$ cat config.mk
export PLATFORM = asap7
export DESIGN_NAME = slave_apb_bridge_p
export DESIGN_NICKNAME = d
export VERILOG_FILES = /design/src/rtl/slave_apb_pkg.sv /design/src/rtl/slave_apb_bridge_p_irq_regs.sv /design/src/rtl/slave_apb_bridge_p.sv
export SDC_FILE = /design/constraint.sdc
export NUM_CORES = 1
export LEC_CHECK = 0
export ABC_AREA = 1
export ABC_CLOCK_PERIOD_IN_PS = 850
export BUFFER_PORTS_ARGS = -buffer_cell BUFx2_ASAP7_75t_R
export CORE_AREA = 0.5 0.5 15.4 11.9
export CORNER = WC
export CTS_BUF_LIST = BUFx8_ASAP7_75t_R
export DETAILED_ROUTE_END_ITERATION = 16
export DIE_AREA = 0 0 15.9 12.4
export PLACE_DENSITY = 0.78
export SYNTH_ARGS = -nofsm -noshare
export SYNTH_HDL_FRONTEND = slang
export SYNTH_SLANG_ARGS = --single-unit
export TNS_END_PERCENT = 1
$ cat constraint.sdc
# times in ps, capacitances in fF
create_clock -name i_pclk -period 850 [get_ports i_pclk]
set_input_delay 85 -clock i_pclk [delete_from_list [all_inputs] [get_ports i_pclk]]
set_output_delay 85 -clock i_pclk [all_outputs]
set_load 5 [all_outputs]
$ cat src/rtl/slave_apb_pkg.sv
// rtl/slave_apb_pkg.sv - shared types and helpers for the APB slave bridge
//
// Contents:
//   state_t       bridge FSM states (IDLE, BUS, RESP)
//   irq_stat_ofs  byte offset of the local IRQ status register in the window
//   irq_mask_ofs  byte offset of the local IRQ mask register in the window
//   strb_merge    byte-strobe merge of new data over old data (up to 64 bits)

package slave_apb_pkg;

    typedef enum logic [1:0] {
        IDLE = 2'd0,
        BUS  = 2'd1,
        RESP = 2'd2
    } state_t;

    // Local registers occupy the last two data words of the window.
    function automatic int irq_stat_ofs(input int win_aw, input int data_w);
        return (1 << win_aw) - 2 * (data_w / 8);
    endfunction

    function automatic int irq_mask_ofs(input int win_aw, input int data_w);
        return (1 << win_aw) - (data_w / 8);
    endfunction

    // Bytes of new_v whose strobe is set replace the matching bytes of old_v.
    function automatic logic [63:0] strb_merge(input logic [63:0] old_v,
                                               input logic [63:0] new_v,
                                               input logic [7:0]  strb);
        logic [63:0] r;
        r = old_v;
        for (int b = 0; b < 8; b++) begin
            if (strb[b]) begin
                r[b*8 +: 8] = new_v[b*8 +: 8];
            end
        end
        return r;
    endfunction

endpackage

$ cat src/rtl/slave_apb_bridge_p_irq_regs.sv
// rtl/slave_apb_bridge_p_irq_regs.sv - sticky interrupt status, mask and irq output
//
// Ports:
//   i_pclk, i_preset     clock, synchronous active-high reset
//   i_irq_src[IRQ_N]     level interrupt sources, OR-ed into status every cycle
//   i_stat_we            write-1-to-clear strobe for the status register
//   i_mask_we            write strobe for the mask register
//   i_wdata, i_wstrb     write data and byte strobes
//   o_stat, o_mask       register contents, zero-extended to DATA_W
//   o_irq                registered |(stat & mask)

module slave_apb_irq_regs
    import slave_apb_pkg::*;
#(
    parameter int DATA_W = 32,
    parameter int IRQ_N  = 8
) (
    input  logic                i_pclk,
    input  logic                i_preset,
    input  logic [IRQ_N-1:0]    i_irq_src,
    input  logic                i_stat_we,
    input  logic                i_mask_we,
    input  logic [DATA_W-1:0]   i_wdata,
    input  logic [DATA_W/8-1:0] i_wstrb,
    output logic [DATA_W-1:0]   o_stat,
    output logic [DATA_W-1:0]   o_mask,
    output logic                o_irq
);

    logic [IRQ_N-1:0] stat;
    logic [IRQ_N-1:0] mask;
    logic [IRQ_N-1:0] clr_v;
    logic [IRQ_N-1:0] mask_v;

    always_comb begin
        clr_v  = IRQ_N'(strb_merge(64'd0, 64'(i_wdata), 8'(i_wstrb)));
        mask_v = IRQ_N'(strb_merge(64'(mask), 64'(i_wdata), 8'(i_wstrb)));
        o_stat = '0;
        o_mask = '0;
        o_stat[IRQ_N-1:0] = stat;
        o_mask[IRQ_N-1:0] = mask;
    end

    always_ff @(posedge i_pclk) begin
        if (i_preset) begin
            stat  <= '0;
            mask  <= '0;
            o_irq <= 1'b0;
        end else begin
            // Sources are OR-ed after the clear so a still-active source wins.
            stat <= (stat & ~(i_stat_we ? clr_v : '0)) | i_irq_src;
            if (i_mask_we) begin
                mask <= mask_v;
            end
            o_irq <= |(stat & mask);
        end
    end

endmodule

$ cat src/rtl/slave_apb_bridge_p.sv
// rtl/slave_apb_bridge_p.sv - APB4 slave bridging to a chip-select register backend
//
// Ports:
//   i_pclk, i_preset                 clock, synchronous active-high reset
//   o_irq                            registered |(irq_stat & irq_mask)
//   i_psel, i_penable, i_paddr,
//   i_pwrite, i_pwdata, i_pprot,
//   i_pstrb                          APB4 request
//   o_prdata, o_pready, o_pslverr    APB4 response (one-cycle pready)
//   o_cs, o_we, o_addr, o_wdata,
//   o_wstrb                          backend request, held until ack/timeout
//   i_rdata, i_ack                   backend response
//   i_irq_src                        level interrupt sources

module slave_apb_bridge_p
    import slave_apb_pkg::*;
#(
    parameter int                DATA_W      = 32,
    parameter int                ADDR_W      = 32,
    parameter logic [ADDR_W-1:0] BASE_ADDR   = '0,
    parameter int                WIN_AW      = 12,
    parameter int                TMO_CYC     = 16,
    parameter int                IRQ_N       = 8,
    parameter int                SECURE_REGS = 1
) (
    input  logic                i_pclk,
    input  logic                i_preset,
    output logic                o_irq,
    input  logic                i_psel,
    input  logic                i_penable,
    input  logic [ADDR_W-1:0]   i_paddr,
    input  logic                i_pwrite,
    input  logic [DATA_W-1:0]   i_pwdata,
    input  logic [2:0]          i_pprot,
    input  logic [DATA_W/8-1:0] i_pstrb,
    output logic [DATA_W-1:0]   o_prdata,
    output logic                o_pready,
    output logic                o_pslverr,
    output logic                o_cs,
    output logic                o_we,
    output logic [WIN_AW-1:0]   o_addr,
    output logic [DATA_W-1:0]   o_wdata,
    output logic [DATA_W/8-1:0] o_wstrb,
    input  logic [DATA_W-1:0]   i_rdata,
    input  logic                i_ack,
    input  logic [IRQ_N-1:0]    i_irq_src
);

    localparam int SW = DATA_W / 8;
    localparam int AL = $clog2(SW);
    localparam int CW = $clog2(TMO_CYC + 1);
    localparam logic [WIN_AW-1:0] STAT_OFS = WIN_AW'(irq_stat_ofs(WIN_AW, DATA_W));
    localparam logic [WIN_AW-1:0] MASK_OFS = WIN_AW'(irq_mask_ofs(WIN_AW, DATA_W));

    state_t            state_q, state_d;
    logic              cs_d, we_d, pready_d, pslverr_d;
    logic [WIN_AW-1:0] addr_d;
    logic [DATA_W-1:0] wdata_d, prdata_d;
    logic [SW-1:0]     wstrb_d;
    logic [CW-1:0]     cnt_q, cnt_d;

    logic              access, in_win, misaligned, hit_stat, hit_mask, prot_err;
    logic              stat_we, mask_we;
    logic [DATA_W-1:0] stat_rd, mask_rd;
    logic              unused_prot;

    assign unused_prot = ^{i_pprot[2], i_pprot[0]};

    always_comb begin
        access     = i_psel & i_penable;
        in_win     = (i_paddr[ADDR_W-1:WIN_AW] == BASE_ADDR[ADDR_W-1:WIN_AW]);
        misaligned = |i_paddr[AL-1:0];
        hit_stat   = (i_paddr[WIN_AW-1:0] == STAT_OFS);
        hit_mask   = (i_paddr[WIN_AW-1:0] == MASK_OFS);
        prot_err   = (SECURE_REGS != 0) && i_pprot[1];
    end

    always_comb begin
        state_d   = state_q;
        cs_d      = o_cs;
        we_d      = o_we;
        addr_d    = o_addr;
        wdata_d   = o_wdata;
        wstrb_d   = o_wstrb;
        cnt_d     = cnt_q;
        prdata_d  = '0;
        pready_d  = 1'b0;
        pslverr_d = 1'b0;
        stat_we   = 1'b0;
        mask_we   = 1'b0;
        case (state_q)
            IDLE: begin
                if (access) begin
                    if (!in_win || misaligned) begin
                        state_d   = RESP;
                        pready_d  = 1'b1;
                        pslverr_d = 1'b1;
                    end else if (hit_stat || hit_mask) begin
                        state_d  = RESP;
                        pready_d = 1'b1;
                        if (prot_err) begin
                            pslverr_d = 1'b1;
                        end else if (i_pwrite) begin
                            stat_we = hit_stat;
                            mask_we = hit_mask;
                        end else begin
                            prdata_d = hit_stat ? stat_rd : mask_rd;
                        end
                    end else begin
                        state_d = BUS;
                        cs_d    = 1'b1;
                        we_d    = i_pwrite;
                        addr_d  = i_paddr[WIN_AW-1:0];
                        wdata_d = i_pwrite ? i_pwdata : '0;
                        wstrb_d = i_pwrite ? i_pstrb : '0;
                        cnt_d   = '0;
                    end
                end
            end
            BUS: begin
                // Ack has priority over timeout in the final allowed cycle.
                if (i_ack || (cnt_q == CW'(TMO_CYC - 1))) begin
                    state_d   = RESP;
                    pready_d  = 1'b1;
                    pslverr_d = !i_ack;
                    prdata_d  = (i_ack && !o_we) ? i_rdata : '0;
                    cs_d      = 1'b0;
                    we_d      = 1'b0;
                    addr_d    = '0;
                    wdata_d   = '0;
                    wstrb_d   = '0;
                    cnt_d     = '0;
                end else begin
                    cnt_d = cnt_q + 1'b1;
                end
            end
            RESP: begin
                state_d = IDLE;
            end
            default: begin
                state_d = IDLE;
            end
        endcase
    end

    always_ff @(posedge i_pclk) begin
        if (i_preset) begin
            state_q   <= IDLE;
            o_cs      <= 1'b0;
            o_we      <= 1'b0;
            o_addr    <= '0;
            o_wdata   <= '0;
            o_wstrb   <= '0;
            o_prdata  <= '0;
            o_pready  <= 1'b0;
            o_pslverr <= 1'b0;
            cnt_q     <= '0;
        end else begin
            state_q   <= state_d;
            o_cs      <= cs_d;
            o_we      <= we_d;
            o_addr    <= addr_d;
            o_wdata   <= wdata_d;
            o_wstrb   <= wstrb_d;
            o_prdata  <= prdata_d;
            o_pready  <= pready_d;
            o_pslverr <= pslverr_d;
            cnt_q     <= cnt_d;
        end
    end

    slave_apb_irq_regs #(
        .DATA_W (DATA_W),
        .IRQ_N  (IRQ_N)
    ) u_irq_regs (
        .i_pclk    (i_pclk),
        .i_preset  (i_preset),
        .i_irq_src (i_irq_src),
        .i_stat_we (stat_we),
        .i_mask_we (mask_we),
        .i_wdata   (i_pwdata),
        .i_wstrb   (i_pstrb),
        .o_stat    (stat_rd),
        .o_mask    (mask_rd),
        .o_irq     (o_irq)
    );

endmodule

; Yosys cells after proc, flatten, opt, wreduce, memory -nomap -nowiden
; Cells that the tools add are included.
[totals]
reg_bits = 108
elab_cells = 113
output_inout_bits = 85
[classes]
bitwise_logic = 5
reduce_logical = 16
eq_ne = 8
add_sub_neg = 1
mux = 70
[ops]
columns = op, n
row1 = 2-to-1 mux 32 bit, 7
row2 = case mux 32 bit (2 select lines), 2
row3 = 2-to-1 mux 8 bit, 8
row4 = 2-to-1 mux 12 bit, 4
row5 = 2-to-1 mux 1 bit, 28
row6 = == test 12 bit (second input constant), 2
row7 = case mux 12 bit (2 select lines), 1
row8 = zero test 20 bit, 1
row9 = 2-to-1 mux 4 bit, 5
row10 = 2-to-1 mux 5 bit, 4
row11 = bitwise AND 8 bit, 2
row12 = case mux 5 bit (2 select lines), 1
row13 = 2-to-1 mux 2 bit, 4
row14 = != test 2 bit (second input constant), 4
row15 = NOT 8 bit, 1
row16 = bitwise OR 8 bit, 1
row17 = case mux 1 bit (2 select lines), 4
row18 = case mux 4 bit (2 select lines), 1
row19 = OR reduction 8 bit, 1
row20 = adder 5 x 1 -> 5 bit (second input constant), 1
row21 = == test 5 x 4 -> 1 bit (second input constant), 1
row22 = AND reduction 5 bit, 1
row23 = case mux 2 bit (2 select lines), 1
row24 = AND reduction 2 bit, 2
row25 = other kinds (9), 13

; Longest topological paths before layout
; Gate-level depths: netlist (run 1).
[depth]
depth_word = 11
ltp_mapped = 10
ltp_nobuf = 8

; By module
; From an unflattened synthesis (run 1), not the netlist that was laid out.
[unflattened]
cells_unflattened = 817
hier_area_um2 = 92.860
[by_module_without_submodules]
columns = module, n_inst, area_each_um2, cells_each
row1 = slave_apb_bridge_p, 1, 78.105, 682
row2 = slave_apb_irq_regs, 1, 14.755, 135

; Least setup slack after synthesis (run 1)
; No wires, ideal clock.
[synth_timing]
path_type = input-to-reg
from = in i_paddr[22]
to = reg o_wdata[24]
path_stages = 10
n_path_buf = 2
setup_slack_ps = 442.2
setup_ps = 30.0
t_arrival_ps = 377.8
required_ps = 820.0
path_cell_list = NOR2x1 -> NAND2x1 -> NOR2x1 -> NAND3x2 -> OAI21x1 -> NAND3x2 -> BUFx6f -> BUFx6f -> OAI21x1 -> NOR2x2
[synth_between]
elab_chain_len = 5
[synth_lines]
columns = item, line_no
row1 = from (decl), slave_apb_bridge_p.sv:31  ; input logic [ADDR_W-1:0] i_paddr,
row2 = zero test 20 bit, slave_apb_bridge_p.sv:71  ; in_win = (i_paddr[ADDR_W-1:WIN_AW] == BASE_ADDR[ADDR_W-1:WIN_AW]);
row3 = zero test 1 bit, slave_apb_bridge_p.sv:94  ; if (!in_win || misaligned) begin
row4 = logical OR 1 bit, slave_apb_bridge_p.sv:94
row5 = != test 2 bit (no line), -
row6 = AND reduction 5 bit (no line), -
row7 = to (signal assigned), slave_apb_bridge_p.sv:163  ; o_wdata <= wdata_d;
row8 = to (decl), slave_apb_bridge_p.sv:42  ; output logic [DATA_W-1:0] o_wdata,
; Every way passes these cells.
; A chain may end at the register's enable or synchronous reset.

; Worst setup path after layout (run 1)
[layout_timing]
from = reg cnt_q[0]
to = reg o_addr[1]
[layout_between]
elab_chain_len = 4
[layout_lines]
columns = item, line_no
row1 = from (decl), slave_apb_bridge_p.sv:60  ; logic [CW-1:0] cnt_q, cnt_d;
row2 = from (signal assigned), slave_apb_bridge_p.sv:168  ; cnt_q <= cnt_d;
row3 = == test 5 x 4 -> 1 bit, slave_apb_bridge_p.sv:122  ; if (i_ack || (cnt_q == CW'(TMO_CYC - 1))) begin
row4 = logical OR 1 bit, slave_apb_bridge_p.sv:122
row5 = != test 2 bit (no line), -
row6 = AND reduction 5 bit (no line), -
row7 = to (signal assigned), slave_apb_bridge_p.sv:162  ; o_addr <= addr_d;
row8 = to (decl), slave_apb_bridge_p.sv:41  ; output logic [WIN_AW-1:0] o_addr,
; Every way passes these cells.

==> flow_metrics.env, run 1 <==
export IMPL_outcome="completed"
export IMPL_grt_pass1_wl_um=2400
export IMPL_synth_fp_nets=790
export IMPL_fin_skew_ps=5.16
export IMPL_clk_pin_slew_worst_paths_ps=33
export IMPL_crit_type="reg -> reg"
export IMPL_cpMaxStageDelayCell="BUFx5"
export IMPL_vias=5676
export IMPL_crit_buf_inv=1
export IMPL_cap_violations=0
export IMPL_async_flop_share=0
export IMPL_fillers=932
export IMPL_crit_chain="NOR2x1 > NAND2x1 > OR3x1 > NAND2x1 > NAND3x2 > BUFx5 > AND3x1"
export IMPL_start_util=0.481
export IMPL_synth_distinct_cells=28
export IMPL_critical_path_most_common_cell="NAND2x1"
export IMPL_drive_gt1_frac=0.387
export IMPL_whs_ps=23.2
export IMPL_die_height_um=12.4
export IMPL_num_io_pins=202
export IMPL_drt_wl_total_um=1480
export IMPL_worstMarginPinSlew_ps=248
export IMPL_fin_crit_sh=0.625
export IMPL_power_density_nw_per_um2=2360
export IMPL_syn_area_per_cell_um2=0.120
export IMPL_root_buffer="BUFx8"
export IMPL_globalplace_congestion=0.538
export IMPL_cts_buffers=9
export IMPL_cts_tree="done"
export IMPL_grt_overflow=0
export IMPL_syn_cell_area_um2=81.1
export IMPL_yosys_area_top_type="DFFHQNx1"
export IMPL_grt_pass1_vias=5317
export IMPL_num_antenna_cells=0
export IMPL_wl_per_cell_um=1.56
export IMPL_placed_area_um2=95.8
export IMPL_core_um2=168
export IMPL_ir_drop_uv=1210
export IMPL_slew_headroom=0.225
export IMPL_min_period_ps=531
export IMPL_cts_hold_buf=0
export IMPL_syn_inst=673
export IMPL_fmax_mhz=1880
export IMPL_synth_top_area_frac=0.389
export IMPL_report_final_slew_viol_count=0
export IMPL_clockBufferDepth=2
export IMPL_design_area_um2=99.1
export IMPL_rsz0062_at_grt="no"
export IMPL_setup_viol=0
export IMPL_startpoint_type="flip-flop"
export IMPL_cts_resized=0
export IMPL_cts_sinks=108
export IMPL_io_buffers=199
export IMPL_synth_seq_cells=108
export IMPL_fin_nets=974
export IMPL_grtUsageTotal=0.0948
export IMPL_die_area_um2=197
export IMPL_yosys_warnings=1
export IMPL_crit_required_ps=910
export IMPL_cp_top_family="simple AND/OR/NAND/NOR gates"
export IMPL_hold_violations=0
export IMPL_place_hpwl_um=1150
export IMPL_fin_setup_tns_ps=0
export IMPL_htree_levels=3
export IMPL_grt_max_degree=41
export IMPL_die_x_um=15.9
export IMPL_cts_setup_buffers=0
export IMPL_leakage_uw=1.27
export IMPL_path_max_fanout=40
export IMPL_synthFlopType="DFFHQNx1"
export IMPL_drtIter0Drc=75
export IMPL_ant_nets=0
export IMPL_cp_arrival_ps=591
export IMPL_endpoint_kind="flip-flop"
export IMPL_vias_per_cell=6.00
export IMPL_first_pass_iters=4
export IMPL_hp_class="in -> reg"
export IMPL_num_rows=42
export IMPL_synth_area_top_cells="DFFHQNx1 (39%), AND2x2 (9.1%), NOR2x1 (8.1%)"
export IMPL_clock_latency_ps=82
export IMPL_max_stage_delay_ps=105
export IMPL_route_detailed_drc=0
export IMPL_area_delta_synth_final_pct=22.3
export IMPL_ys_seq_area_frac=0.389
## layout by cell type, fill, tap and decap left out, drive strengths merged
cell type,count
AO221,2
NOR2,87
OA21,7
NAND2,52
AND4,1
OAI22,1
NAND3,23
CKINVDC,4
AND3,34
INV,130
OR4,1
AO22,1
AND2,84
BUF,215
OR3,5
AO21,18
XOR2,2
XNOR2,1
DFFHQN,108
AOI21,38
OAI21,48
## area by class of cell
type / count / area (um^2) / share of cell area
clock buffer: 9 / 1.57 / 0.0159
clock inverter: 7 / 1.69 / 0.0171
inverter: 127 / 5.61 / 0.0566
multi-input combinational: 405 / 41.2 / 0.416
sequential: 108 / 31.5 / 0.318
tap: 84 / 2.45 / 0.0247
timing repair buffer: 206 / 15.1 / 0.152
## synthesized netlist by cell type (2+ instances only)
master	count
AO221x1	2
NOR2x1	75
DFFHQNx1	108
BUFx2	24
AND3x1	34
AO21x1	18
NAND3x1	21
AOI21x1	38
XOR2x2	2
OAI21x1	48
OA21x2	7
INVx2	2
AND2x2	84
NOR2x2	12
BUFx6f	3
BUFx3	3
NAND3x2	2
INVx1	125
BUFx4	2
OR3x1	5
NAND2x1	51
## flip-flops by register name, summed over array words and instances, names as in the netlist
signal,cells
cnt_q,5
o_addr,12
o_cs,1
o_prdata,32
o_pready,1
o_pslverr,1
o_wdata,32
o_we,1
o_wstrb,4
state_q,2
u_irq_regs.mask,8
u_irq_regs.o_irq,1
u_irq_regs.stat,8
## report_power, final
part | leakage (uW) | switching [uW] | total, uW | internal, uW
clock | 0.0460 | 46.8 | 81.0 | 34.1
combinational | 0.944 | 17.2 | 32.1 | 14.0
sequential | 0.276 | 0.792 | 121 | 120
## layer usage
layer	part of all wire	global-route usage	wire [um]	vias to the layer above
M1	-	-	-	2415
M2	0.41	0.226	600	2833
M3	0.43	0.170	633	330
M4	0.12	0.0436	181	98
M5	0.041	0.0273	60	0
M6	0	0	0	0
M7	0	0	0	-
## stage by stage
step	instances	setup slack (ps)	power, uW	utilization
after floorplan	673	442	147	-
after CTS	946	320	236	0.588
after global routing	946	296	241	0.588
after detailed placement	930	299	158	0.569
final	946	319	234	0.588
after global placement	930	306	158	0.569
## worst paths after layout
check | start | to | slack [ps] | depth (start not counted)
max | cnt_q[0]$_SDFFE_PP0P_ | o_addr[1]$_SDFFE_PP0P_ | 319 | 7
min | i_rdata[29] | o_prdata[29]$_SDFF_PP0_ | 23 | 2
max reg2reg | cnt_q[0]$_SDFFE_PP0P_ | o_addr[1]$_SDFFE_PP0P_ | 319 | 7
min reg2reg | cnt_q[4]$_SDFFE_PP0P_ | cnt_q[4]$_SDFFE_PP0P_ | 83 | 1
## kinds of logic (layout without fill, tap and decap cells)
| group | Yosys count | count (layout) | share of synthesized area |
|---|---|---|---|
| AO/OA/AOI/OAI | 115 | 115 | 0.159 |
| XOR/XNOR | 3 | 3 | 0.00594 |
| buffers and inverters | 160 | 349 | 0.103 |
| flip-flops | 108 | 108 | 0.389 |
| AND/OR/NAND/NOR | 287 | 287 | 0.343 |
(Power assumes the default switching activity.)
==> run 2, diff against run 1 <==
ABC_CLOCK_PERIOD_IN_PS = 518   (was 850)
clock period = 518 ps   (was 850 ps; I/O delays follow)
==> flow_metrics.env, run 2 (synthesized netlist as in run 1, its figures left out) <==
export IMPL_num_antenna_cells=0
export IMPL_fmax_mhz=2220
export IMPL_min_period_ps=450
export IMPL_stdcell_count=983
export IMPL_cts_tree="done"
export IMPL_critical_path_most_common_cell="NAND2x1"
export IMPL_clock_latency_ps=81
export IMPL_cts_resized=0
export IMPL_use_m4=0.0410
export IMPL_outcome="completed"
export IMPL_crit_type="reg -> reg"
export IMPL_power_switching_uw=109
export IMPL_startpoint_type="flip-flop"
export IMPL_first_pass_iters=3
export IMPL_fin_nets=1011
export IMPL_htree_levels=3
export IMPL_vias=5862
export IMPL_final_common_cell="BUFx2"
export IMPL_start_util=0.481
export IMPL_crit_required_ps=579
export IMPL_num_io_pins=202
export IMPL_endpoint_kind="flip-flop"
export IMPL_clk_pin_slew_worst_paths_ps=34
export IMPL_grtUsageTotal=0.0971
export IMPL_ir_drop_uv=2030
export IMPL_p_seq_frac=0.511
export IMPL_power_density_nw_per_um2=3810
export IMPL_path_max_fanout=48
export IMPL_num_rows=42
export IMPL_grt_pass1_vias=5466
export IMPL_root_buffer="BUFx8"
export IMPL_grt_overflow=0
export IMPL_p_clk_frac=0.346
export IMPL_rsz0062_at_grt="no"
export IMPL_io_buffers=199
export IMPL_hold_violations=0
export IMPL_drtIter0Drc=59
export IMPL_pwr_share_comb=0.142
export IMPL_placed_cells=934
export IMPL_core_um2=168
export IMPL_ant_nets=0
export IMPL_drt_wl_total_um=1530
export IMPL_top_usage_layer="M2"
export IMPL_grt_use_m2=0.228
export IMPL_die_x_um=15.9
export IMPL_fin_skew_ps=5.54
export IMPL_vias_per_cell=5.96
export IMPL_fin_crit_sh=0.868
export IMPL_drive_gt1_frac=0.413
export IMPL_cts_sinks=108
export IMPL_final_cell_mix="BUFx2 (236), INVx1 (124), DFFHQNx1 (108), AND2x2 (84), NOR2x1 (75)"
export IMPL_globalplace_congestion=0.532
export IMPL_setup_viol=0
export IMPL_grt_max_degree=49
export IMPL_globalRoutem3Util=0.182
export IMPL_cpMaxStageDelayCell="DFFHQNx1"
export IMPL_cts_buffers=9
export IMPL_fin_setup_tns_ps=0
export IMPL_die_area_um2=197
export IMPL_fillers=913
export IMPL_cap_violations=0
export IMPL_top_regs="o_prdata: 32 flops, o_wdata: 32 flops, o_addr: 12 flops"
export IMPL_wl_per_cell_um=1.56
export IMPL_sw_frac_of_total=0.279
export IMPL_grt_pass1_wl_um=2440
export IMPL_place_hpwl_um=1160
export IMPL_p_int_uw=279
export IMPL_cp_arrival_ps=511
export IMPL_report_final_slew_viol_count=0
export IMPL_crit_chain="NOR2x1 > NAND2x1 > OR3x1 > NAND2x1 > NAND3x2 > BUFx6f > AND2x2 > NOR2x2"
export IMPL_worstMarginPinSlew_ps=231
export IMPL_slew_headroom=0.277
export IMPL_route_detailed_drc=0
export IMPL_leakage_uw=1.32
export IMPL_hp_class="in -> reg"
export IMPL_max_stage_delay_ps=100
export IMPL_clockBufferDepth=2
export IMPL_die_height_um=12.4
export IMPL_area_delta_synth_final_pct=25.9
-- run 2: cell types whose count changed in the layout (fill, tap and decap cells not counted) --
cell          delta
BUFx2           +32
BUFx6f           +3
BUFx3            +2
CKINVDCx10       +2
CKINVDCx8        -2
CKINVDCx6p67     +1
CKINVDCx9p33     -1
INVx3            -1
INVx4            +1
-- run 2: critical path: cells and delay by family, from the launching register on --
family,cells,cell delay (ps)
flip-flops,1,100
AND/OR/NAND/NOR,7,259
buffers and inverters,1,62
-- run 2: cell type report --
type | instances | area, um^2 | share of cell area
clock buffer | 9 | 1.57 | 0.0154
clock inverter | 7 | 1.71 | 0.0167
inverter | 127 | 5.61 | 0.0550
multi-input combinational | 405 | 41.2 | 0.404
sequential | 108 | 31.5 | 0.309
tap | 84 | 2.45 | 0.0240
timing repair buffer | 243 | 18.0 | 0.177
-- run 2: final timing paths --
check	start	to	slack (ps)	depth (start not counted)
setup / recovery	cnt_q[0]$_SDFFE_PP0P_	o_wdata[24]$_SDFFE_PP0P_	68	8
hold / removal	i_rdata[5]	o_prdata[5]$_SDFF_PP0_	3	3
setup reg to reg	cnt_q[0]$_SDFFE_PP0P_	o_wdata[24]$_SDFFE_PP0P_	68	8
hold reg to reg	cnt_q[4]$_SDFFE_PP0P_	cnt_q[4]$_SDFFE_PP0P_	80	1
-- run 2: routing by layer --
metal  wire (um)  up-vias
M1             -     2490
M2           635     2953
M3           689      320
M4           158       99
M5            49        0
M6             0        0
M7             0        -
-- run 2: power by group through the flow --
stage	clock network (uW)	logic, uW	registers [uW]
after global routing	143	58.1	199
after detailed placement	0	52.2	206
after global placement	0	51.8	206
after CTS	137	55.5	199
final	135	55.3	199
after floorplan	0	33.8	206
-- run 2: what timing repair did --
action / 4_1_cts / 5_1_grt
setup buffers: 0 / 0
hold buffers: 31 / 2
endpoints found under the hold margin: 31 / 2
-- run 2: through the flow --
step / total power [uW] / util / area (um^2) / setup slack (ps) / hold WS, ps
after CTS: 391 / 0.605 / 102 / 71.6 / 1.41
after global placement: 258 / 0.572 / 96.4 / 77.1 / 79.5
after floorplan: 240 / - / 81.1 / 112 / 55.7
after global routing: 399 / 0.606 / 102 / 49.1 / 0.199
after detailed placement: 258 / 0.572 / 96.4 / 74.5 / 80.5
final: 389 / 0.606 / 102 / 68.2 / 3.39
==> run 3, diff against run 2 <==
MAX_ROUTING_LAYER = M5   (was unset)
==> flow_metrics.env, run 3 (synthesized netlist as in run 1, its figures left out) <==
export IMPL_outcome="completed"
export IMPL_rsz0062_at_grt="no"
export IMPL_cpMaxStageDelayCell="DFFHQNx1"
export IMPL_grt_pass1_wl_um=2450
export IMPL_power_density_nw_per_um2=3800
export IMPL_startpoint_type="flip-flop"
export IMPL_clk_pin_slew_worst_paths_ps=33
export IMPL_dr_max_layer_used="M5"
export IMPL_max_stage_delay_ps=101
export IMPL_place_hpwl_um=1160
export IMPL_num_antenna_cells=0
export IMPL_wl_per_cell_um=1.56
export IMPL_fin_setup_tns_ps=0
export IMPL_crit_chain="NOR2x1 > NAND2x1 > OR3x1 > NAND2x1 > NAND3x2 > BUFx6f > AND2x2 > NOR2x2"
export IMPL_clockBufferDepth=2
export IMPL_ir_drop_uv=2350
export IMPL_whs_ps=3.24
export IMPL_drive_gt1_frac=0.413
export IMPL_root_buffer="BUFx8"
export IMPL_area_delta_synth_final_pct=26.0
export IMPL_hold_violations=0
export IMPL_grtUsageTotal=0.126
export IMPL_crit_type="reg -> reg"
export IMPL_worstMarginPinSlew_ps=232
export IMPL_hp_class="in -> reg"
export IMPL_fin_skew_ps=6.20
export IMPL_die_x_um=15.9
export IMPL_dr_wl_m4_um=152
export IMPL_endpoint_kind="flip-flop"
export IMPL_report_final_slew_viol_count=0
export IMPL_slew_headroom=0.274
export IMPL_top_regs="o_prdata: 32 flops, o_wdata: 32 flops, o_addr: 12 flops"
export IMPL_clock_latency_ps=82
export IMPL_cts_resized=0
export IMPL_cp_arrival_ps=514
export IMPL_vias_per_cell=5.94
export IMPL_ant_nets=0
export IMPL_die_area_um2=197
export IMPL_cts_buffers=9
export IMPL_wl_m2_um=664
export IMPL_dr_wl_m3_um=659
export IMPL_crit_required_ps=578
export IMPL_grt_overflow=0
export IMPL_htree_levels=3
export IMPL_vias=5844
export IMPL_first_pass_iters=4
export IMPL_drt_wl_total_um=1540
export IMPL_num_rows=42
export IMPL_globalplace_congestion=0.564
export IMPL_min_period_ps=453
export IMPL_grt_pass1_vias=5421
export IMPL_final_common_cell="BUFx2"
export IMPL_num_io_pins=202
export IMPL_cap_violations=0
export IMPL_core_um2=168
export IMPL_final_cell_mix="BUFx2 (237), INVx1 (124), DFFHQNx1 (108), AND2x2 (84), NOR2x1 (75)"
export IMPL_critical_path_most_common_cell="NAND2x1"
export IMPL_cts_setup_buffers=0
export IMPL_fmax_mhz=2210
export IMPL_setup_viol=0
export IMPL_leakage_uw=1.32
export IMPL_cts_tree="done"
export IMPL_io_buffers=199
export IMPL_drtIter0Drc=90
export IMPL_fin_nets=1012
export IMPL_die_height_um=12.4
export IMPL_power_uw=389
export IMPL_path_max_fanout=48
export IMPL_cts_sinks=108
export IMPL_grt_max_degree=49
export IMPL_fin_crit_sh=0.875
export IMPL_route_detailed_drc=0
export IMPL_start_util=0.481
## run 3: changes by cell type in the layout (fill, tap and decap cells not counted), sizes merged
cell / change
BUF: +1
## run 3: final cells by class
| cell class | count | area, um^2 |
|---|---|---|
| Sequential cell | 108 | 31.5 |
| Clock inverter | 7 | 1.74 |
| Fill cell | 910 | 66.2 |
| Timing Repair Buffer | 244 | 18.1 |
| Tap cell | 84 | 2.45 |
| Inverter | 127 | 5.61 |
| Clock buffer | 9 | 1.57 |
| Multi-Input combinational cell | 405 | 41.2 |
## run 3: worst max-delay path: cells and delay by family (launching register included)
family	cells	cell delay, ps
buf+inv	1	60
flops	1	101
simple gates	7	258
## run 3: worst paths after layout
| path | slack, ps | cells past startpoint | start | end |
|---|---|---|---|---|
| setup / recovery | 65 | 8 | cnt_q[0]$_SDFFE_PP0P_ | o_wdata[25]$_SDFFE_PP0P_ |
| hold / removal | 3 | 3 | i_rdata[2] | o_prdata[2]$_SDFF_PP0_ |
| setup reg to reg | 65 | 8 | cnt_q[0]$_SDFFE_PP0P_ | o_wdata[25]$_SDFFE_PP0P_ |
| hold reg to reg | 81 | 1 | cnt_q[4]$_SDFFE_PP0P_ | cnt_q[4]$_SDFFE_PP0P_ |
## run 3: metrics by stage
step                      area (um^2)  std cells  setup slack [ps]   util
after global routing              102        984              49.3  0.607
final                             102        984              65.0  0.607
after global placement           96.4        934              77.9  0.572
after CTS                         102        981              71.2  0.605
after detailed placement         96.4        934              73.5  0.572
after floorplan                  81.1        673               112      -
## run 3: repair_timing
item                                    4_1_cts  5_1_grt
endpoints found under the setup margin        0        0
hold buffers                                 31        3
endpoints found under the hold margin        31        3
## run 3: where the power goes
part           leakage, uW  switching (uW)  internal (uW)
Sequential           0.276            1.36            197
Clock               0.0459            78.2           56.1
Combinational        0.996            29.2           25.2
Total                 1.32             109            278
## run 3: metal layers
layer,global-route usage,vias to the layer above
M7,-,-
M2,0.240,2943
M5,0.0256,0
M3,0.171,314
M4,0.0390,96
M6,-,0
M1,-,2491
